File: config.mk
export PLATFORM = asap7
export DESIGN_NAME = cache_miss_handler
export DESIGN_NICKNAME = d
export VERILOG_FILES = /design/src/rtl/cache_miss_handler.sv
export SDC_FILE = /design/constraint.sdc
export NUM_CORES = 2
export LEC_CHECK = 0
export ABC_AREA = 1
export BUFFER_PORTS_ARGS = -buffer_cell BUFx4_ASAP7_75t_R
export CAP_MARGIN = 20
export CORE_UTILIZATION = 45
export CORNER = BC
export DETAILED_ROUTE_END_ITERATION = 7
export PLACE_DENSITY_LB_ADDON = 0.15
export SLEW_MARGIN = 20
export SYNTH_ARGS = -nofsm -noshare
export SYNTH_HDL_FRONTEND = slang
export SYNTH_SLANG_ARGS = --single-unit
File: constraint.sdc
# times in ps, capacitances in fF
create_clock -name clk -period 295 [get_ports clk]
set_input_delay 73.75 -clock clk [delete_from_list [all_inputs] [get_ports clk]]
set_output_delay 73.75 -clock clk [all_outputs]
set_load 5 [all_outputs]
File: src/rtl/cache_miss_handler.sv
// Miss/refill engine behind a 4-way set-associative cache array. It writes back a dirty victim,
// bursts in the missing line and returns it as a single fill write. Option: CACHE_MISS_CRIT_WORD_EN.
module cache_miss_handler #(
  parameter int TAG_BITS        = 18,
  parameter int INDEX_BITS      = 8,
  parameter int LINE_SIZE_BYTES = 64,
  parameter int DATA_WIDTH      = 32,
  parameter int WAYS            = 4
) (
  input  logic                                                  clk,
  input  logic                                                  rst,
  input  logic                                                  i_miss_valid,
  output logic                                                  o_miss_ready,
  input  logic [TAG_BITS-1:0]                                   i_miss_tag,
  input  logic [INDEX_BITS-1:0]                                 i_miss_index,
  input  logic [$clog2(WAYS)-1:0]                               i_victim_way,
  input  logic                                                  i_victim_dirty,
  input  logic [TAG_BITS-1:0]                                   i_victim_tag,
  input  logic [8*LINE_SIZE_BYTES-1:0]                          i_victim_line,
  output logic                                                  o_mem_req,
  output logic                                                  o_mem_we,
  output logic [TAG_BITS+INDEX_BITS+$clog2(LINE_SIZE_BYTES)-1:0] o_mem_addr,
  input  logic                                                  i_mem_gnt,
  output logic                                                  o_mem_wvalid,
  output logic [DATA_WIDTH-1:0]                                 o_mem_wdata,
  input  logic                                                  i_mem_wready,
  input  logic                                                  i_mem_rvalid,
  input  logic [DATA_WIDTH-1:0]                                 i_mem_rdata,
`ifdef CACHE_MISS_CRIT_WORD_EN
  input  logic [$clog2(LINE_SIZE_BYTES)-2:0]                    i_miss_word,
  output logic                                                  o_crit_valid,
  output logic [DATA_WIDTH-1:0]                                 o_crit_data,
`endif
  output logic                                                  o_fill_valid,
  output logic [INDEX_BITS-1:0]                                 o_fill_index,
  output logic [$clog2(WAYS)-1:0]                               o_fill_way,
  output logic [TAG_BITS-1:0]                                   o_fill_tag,
  output logic [8*LINE_SIZE_BYTES-1:0]                          o_fill_line,
  output logic                                                  o_busy
);
  localparam int OFFSET_BITS = $clog2(LINE_SIZE_BYTES);
  localparam int WAY_BITS    = $clog2(WAYS);
  localparam int BEATS       = LINE_SIZE_BYTES * 8 / DATA_WIDTH;
  localparam int CNT_BITS    = $clog2(BEATS);

  typedef enum logic [2:0] {IDLE, WB_REQ, WB_DATA, RD_REQ, RD_DATA, FILL} state_t;

  typedef struct packed {
    logic [TAG_BITS-1:0]   tag;
    logic [INDEX_BITS-1:0] index;
    logic [WAY_BITS-1:0]   way;
    logic                  dirty;
    logic [TAG_BITS-1:0]   vtag;
  } miss_req_t;

  state_t                             state, state_nxt;
  miss_req_t                          req_q;
  logic [BEATS-1:0][DATA_WIDTH-1:0]   victim_q;
  logic [BEATS-1:0][DATA_WIDTH-1:0]   line_buf;
  logic [CNT_BITS-1:0]                cnt;
  logic                               accept, wbeat, rbeat, last_beat;

  assign accept    = (state == IDLE) && i_miss_valid;
  assign wbeat     = (state == WB_DATA) && i_mem_wready;
  assign rbeat     = (state == RD_DATA) && i_mem_rvalid;
  assign last_beat = (cnt == CNT_BITS'(BEATS - 1));

  // One counter serves both bursts; it wraps to 0 on the last beat of each.
  always_ff @(posedge clk) begin
    if (rst) begin
      state    <= IDLE;
      cnt      <= '0;
      req_q    <= '0;
      victim_q <= '0;
      line_buf <= '0;
    end else begin
      state <= state_nxt;
      if (accept) begin
        req_q.tag   <= i_miss_tag;
        req_q.index <= i_miss_index;
        req_q.way   <= i_victim_way;
        req_q.dirty <= i_victim_dirty;
        req_q.vtag  <= i_victim_tag;
        victim_q    <= i_victim_line;
        cnt         <= '0;
      end else if (wbeat || rbeat) begin
        cnt <= last_beat ? '0 : cnt + 1'b1;
      end
      if (rbeat) line_buf[cnt] <= i_mem_rdata;
    end
  end

  always_comb begin
    state_nxt    = state;
    o_mem_req    = 1'b0;
    o_mem_we     = 1'b0;
    o_mem_wvalid = 1'b0;
    o_fill_valid = 1'b0;
    o_mem_addr   = {req_q.tag, req_q.index, {OFFSET_BITS{1'b0}}};
    case (state)
      IDLE:    if (i_miss_valid) state_nxt = i_victim_dirty ? WB_REQ : RD_REQ;
      WB_REQ: begin
        o_mem_req  = 1'b1;
        o_mem_we   = 1'b1;
        o_mem_addr = {req_q.vtag, req_q.index, {OFFSET_BITS{1'b0}}};
        if (i_mem_gnt) state_nxt = WB_DATA;
      end
      WB_DATA: begin
        o_mem_wvalid = 1'b1;
        if (i_mem_wready && last_beat) state_nxt = RD_REQ;
      end
      RD_REQ: begin
        o_mem_req = 1'b1;
        if (i_mem_gnt) state_nxt = RD_DATA;
      end
      RD_DATA: if (i_mem_rvalid && last_beat) state_nxt = FILL;
      FILL: begin
        o_fill_valid = 1'b1;
        state_nxt    = IDLE;
      end
      default: state_nxt = IDLE;
    endcase
  end

  assign o_miss_ready = (state == IDLE);
  assign o_busy       = (state != IDLE);
  assign o_mem_wdata  = victim_q[cnt];
  assign o_fill_index = req_q.index;
  assign o_fill_way   = req_q.way;
  assign o_fill_tag   = req_q.tag;
  assign o_fill_line  = line_buf;

`ifdef CACHE_MISS_CRIT_WORD_EN
  localparam int CRIT_BITS = OFFSET_BITS - 1;
  logic [CRIT_BITS-1:0] crit_word_q;

  always_ff @(posedge clk) begin
    if (rst)         crit_word_q <= '0;
    else if (accept) crit_word_q <= i_miss_word;
  end

  // Forwarded straight from the read bus so the requester can restart before the fill.
  assign o_crit_valid = rbeat && (CRIT_BITS'(cnt) == crit_word_q);
  assign o_crit_data  = o_crit_valid ? i_mem_rdata : '0;
`endif
endmodule

; ---- Word-level counts from Yosys, hierarchy flattened
; Index checks and enable logic that the tools add are counted.
[totals]
latchBits = 0
ram_bits = 0
rom_bits = 0
ff_bits = 1077
out_inout_bits = 610
memories = 0
inputBits = 597
wordCells = 82
[op_classes]
reduce_logical = 12
div = 0
n_shift = 0
n_lt_le_gt_ge = 2
bitwise = 0
addsub = 1
n_mul = 0
eq_ne = 11
n_mux = 18
[op_table]
columns = operator, n
row1 = $bwmux W512, 1
row2 = $bmux W32 S4, 1
row3 = $demux W32 S4, 1
row4 = $mux W32, 3
row5 = $mux W3, 5
row6 = $pmux W3 S5, 1
row7 = $eq A3 B2 Y1 const B, 2
row8 = $eq A3 B3 Y1 const B, 2
row9 = $logic_and A1 B1 Y1, 6
row10 = $ne A2 B2 Y1 const B, 3
row11 = $lt A4 B5 Y1 const B, 1
row12 = $reduce_and A5 Y1, 1
row13 = $add A4 B1 Y4 const B, 1
row14 = $eq A4 B4 Y1 const B, 1
row15 = $ge A4 B1 Y1 const B, 1
row16 = $mux W1, 4
row17 = $mux W4, 1
row18 = $ne A2 B1 Y1 const B, 2
row19 = $reduce_or A2 Y1, 2
row20 = $eq A3 B1 Y1 const B, 1
row21 = $logic_not A3 Y1, 1
row22 = $reduce_bool A3 Y1, 1
row23 = $mux W2, 1
row24 = $logic_or A1 B1 Y1, 1

; ---- Depth between registers and ports, before layout
[logic_depth]
ltp_word = 5
ltp_mapped = 10
depth_no_buf = 6

; ---- Worst setup path after synthesis
; OpenSTA, ideal clock, no wires.
[synth_path]
path_kind = reg-to-output
from = register cnt[0]
to = output o_mem_wdata[28]
path_stages_with_launch = 9
setup_slack_ps = 20.6
arrival_ps = 200.7
path_cell_list = DFFHQNx1 NOR2x1 INVx1 BUFx2 BUFx2 OAI22x1 OA21x2 NOR2x1 NAND2x1
[synth_via]
elab_chain_cells = 2
[synth_rtl]
columns = item, line
row1 = "start, declared", 60  ; logic [CNT_BITS-1:0] cnt;
row2 = "start signal, assigned", 87  ; cnt <= last_beat ? '0 : cnt + 1'b1;
row3 = $bmux W32 S4, 127  ; assign o_mem_wdata = victim_q[cnt];
row4 = $mux W32 (not written as such), 127
row5 = "end, declared", 25  ; output logic [DATA_WIDTH-1:0] o_mem_wdata,
; Every way passes these cells. The select of a mux whose other input is x is not followed.

; ---- Worst setup path in the final report
; Ends and elaborated chain as after synthesis.

==> impl_metrics.yaml <==
clock_tree:
  cts.clk_slew.worst_paths_ps: 17
  cts_sinks: 1077
  insertion_delay_ps: 87
  clockBufferDepth: 3
  h-tree-depth: 2
  cts_tree: "built"
  cts_root_buf: "BUFx8"
  numCtsBuffers: 56
synthesis:
  syn_area_sq_um: 753
  yosysTopAreaCell: "DFFHQNx1"
  yosysWarningCount: 1
  yosys.area_share.simple_pct: 23.2
  ys_top_cells_by_area: "DFFHQNx1, OA211x2, OAI21x1"
  seq_area_frac_synth_pct: 41.7
  synth-compound-area-share_pct: 24.4
  synth_xor_area_share_pct: 0
  async_flop_share_pct: 0
  ys_seq_elements: 1077
  syn_inst: 5376
  synth_top_area_share_pct: 41.7
  synthAdderAreaFrac_pct: 0
  ys.flop_type: "DFFHQNx1"
  synth_comb_area_leader: "compound AO/OA/AOI/OAI gates"
  postSynthAreaPerCell_sq_um: 0.140
  synth_cell_types: 34
place:
  gp_congestion: 0.633
  pre_cts_ws_ps: 5.91
  post_dp_cell_area_sq_um: 853
  port_buffers: 1200
  hpwlAfterDp_um: 18500
route:
  m2_length_um: 8820
  wl_per_cell_um: 3.47
  remaining_drc_errors: 0
  wl_m4_um: 3050
  route.m3.wl_um: 10800
  wl_um: 24000
  dr.first_iter.drc_count: 1336
  vias: 53900
  via_per_inst: 7.79
  drtPass1Iterations: 6
  ant_nets: 0
floorplan:
  die_area_sq_um: 1840
  core-area_sq_um: 1670
  die_h_um: 42.9
  ios: 1207
  num_rows: 151
  start_util_pct: 45.2
  die_w_um: 42.9
cells_and_area:
  finalInstanceArea_sq_um: 901
  areaGrowthSynthToFinish_pct: 19.6
  drive_gt1_share_pct: 50.1
  final_core_util_pct: 54.1
  n_antenna_cell: 0
  finalNetCount: 7092
  nFillCells: 8482
setup_path:
  cp.required_ps: 221
  cp_max_fo: 13
  cp-end-kind: "primary output"
  cp_data_arrival_time_ps: 301
  crit_chain: "BUFx3 -> INVx3 -> NAND2x2 -> BUFx12f -> BUFx6f -> OA22x2 -> AOI21x1 -> NOR2x1 -> NAND2x1 -> BUFx6f"
  crit_path_start_kind: "register"
  path_common_cell: "BUFx6f"
  slowest_stage: "DFFHQNx1"
  setup.worst_path.class: "reg -> out"
  max_stage_delay_ps: 44
global_route:
  grt_pass1_wl_um: 33100
  grt_pass1_vias: 46900
  grt_overflow: 0
  track_usage_pct: 15.0
  grt_max_degree: 148
flow_run:
  drv_cap: 0
timing:
  maxSlewHeadroom_pct: 22.0
  setup_violations: 54
  slew_viol_final: 0
  worst-slew-pin-transition_ps: 250
  fin_crit_ps: 375
  finalCritPeriodShare_pct: 127
  fin_setup_tns_ps: -2702
  setup_ws_ps: -80.2
  hold_viol: 0
  fin_worst_skew_ps: 11.2
  rsz0062_at_grt: "true"
  fmax_mhz: 2670
power:
  total_leakage_power_nw: 621
  irDropWorstVdd_uv: 9330
  p_per_area_nw_per_um2: 19700
outcome:
  outcome: "complete, but fails checks"
  violations: "setup timing"
hold_path:
  hp-class: "in -> reg"
metrics by stage:
step / instances / power [mW] / hold slack (ps)
after detailed placement: 6601 / 13.3 / 36.2
after floorplan: 5381 / 12.4 / 35.1
after CTS: 6906 / 17.6 / 0.0897
final: 6917 / 17.8 / 6.77
after global routing: 6917 / 18.2 / 0.0563
after global placement: 6601 / 13.3 / 36.0
routing by layer:
metal | GRT usage [%] | vias up | share of wire [%]
M1 | - | 19700 | -
M2 | 34.3 | 29500 | 37
M3 | 28.4 | 3844 | 45
M4 | 6.21 | 865 | 13
M5 | 5.03 | 4 | 5.7
M6 | 0 | 0 | 0.021
M7 | 0 | - | 0
worst max-delay path: cells and delay by family, from the launching register on:
kind                   cells  cell delay, ps
AO/OA/AOI/OAI              2              31
AND/OR/NAND/NOR            3              44
buffers and inverters      5              84
flip-flops                 1              44
sequential cells by signal, summed over array words and instances, names as in the netlist:
name          count
victim_q        512
o_fill_index      8
req_q            18
o_fill_line     512
state             3
o_fill_tag       18
cnt               4
o_fill_way        2
final timing paths:
check                                                    from                       endpoint  slack (ps)  depth (start not counted)
worst min register to register  o_fill_line[485]$_SDFFE_PP0P_  o_fill_line[485]$_SDFFE_PP0P_          36                          1
worst max-delay path                      cnt[0]$_SDFFE_PP0P_                o_mem_wdata[28]         -80                         10
worst min-delay path                        i_victim_line[53]      victim_q[53]$_SDFFE_PP0P_           7                          2
worst max register to register          state[0]$_SDFFE_PP0P_     victim_q[203]$_SDFFE_PP0P_        -0.4                          9
report_power, final:
part / total (mW) / switching, mW / internal (mW)
Combinational: 5.57 / 2.78 / 2.78
Sequential: 8.10 / 0.926 / 7.17
Clock: 4.12 / 2.05 / 2.07
Total: 17.8 / 5.76 / 12.0
layout by cell type, fill, tap and decap left out, drive strengths merged, types with 6 or more instances in the layout:
cell / netlist / final
OR4: 13 / 13
OAI22: 64 / 64
OA21: 32 / 32
AO21: 23 / 23
OAI21: 516 / 516
BUF: 534 / 1673
NAND2: 612 / 613
NOR2: 570 / 570
AND2: 482 / 482
AOI21: 133 / 133
OA22: 192 / 192
DFFHQN: 1077 / 1077
TIELO: 1 / 6
INV: 559 / 575
OA211: 559 / 559
cell usage after synthesis, types with 31 or more instances:
library cell / count
NOR2x1: 316
AOI21x1: 133
BUFx5: 31
OA21x2: 32
NAND2x1: 605
AND2x2: 286
DFFHQNx1: 1077
BUFx12f: 49
OAI21x1: 516
OA211x2: 559
OAI22x1: 64
OA22x2: 192
INVx1: 556
BUFx6f: 88
NOR2x2: 254
BUFx2: 334
AND2x4: 196
repair_timing:
item,4_1_cts,5_1_grt
gates resized for setup,185,40
hold endpoints to repair,166,0
setup buffers,20,7
hold buffers,166,0
pin swaps,21,23
setup endpoints to repair,54,110
gates cloned,17,5
logic make-up after synthesis:
kind of cell	after synthesis
buffers and inverters	1093
and+or+nand+nor	1685
other	1
DFF	1077
AOI/OAI and AO/OA	1520
cell type report:
cell class	count	area (sq um)	area share (%)
well taps	378	11.0	1.22
clock buffers	85	21.4	2.37
multi-input cells	3206	360	40.0
repair buffers	1588	167	18.6
repair inverters	1	0.0729	0.00809
tie cells	6	0.262	0.0291
clock inverters	17	2.10	0.233
inverters	559	24.8	2.75
flip-flops and latches	1077	314	34.8
(Power assumes the default switching activity.)
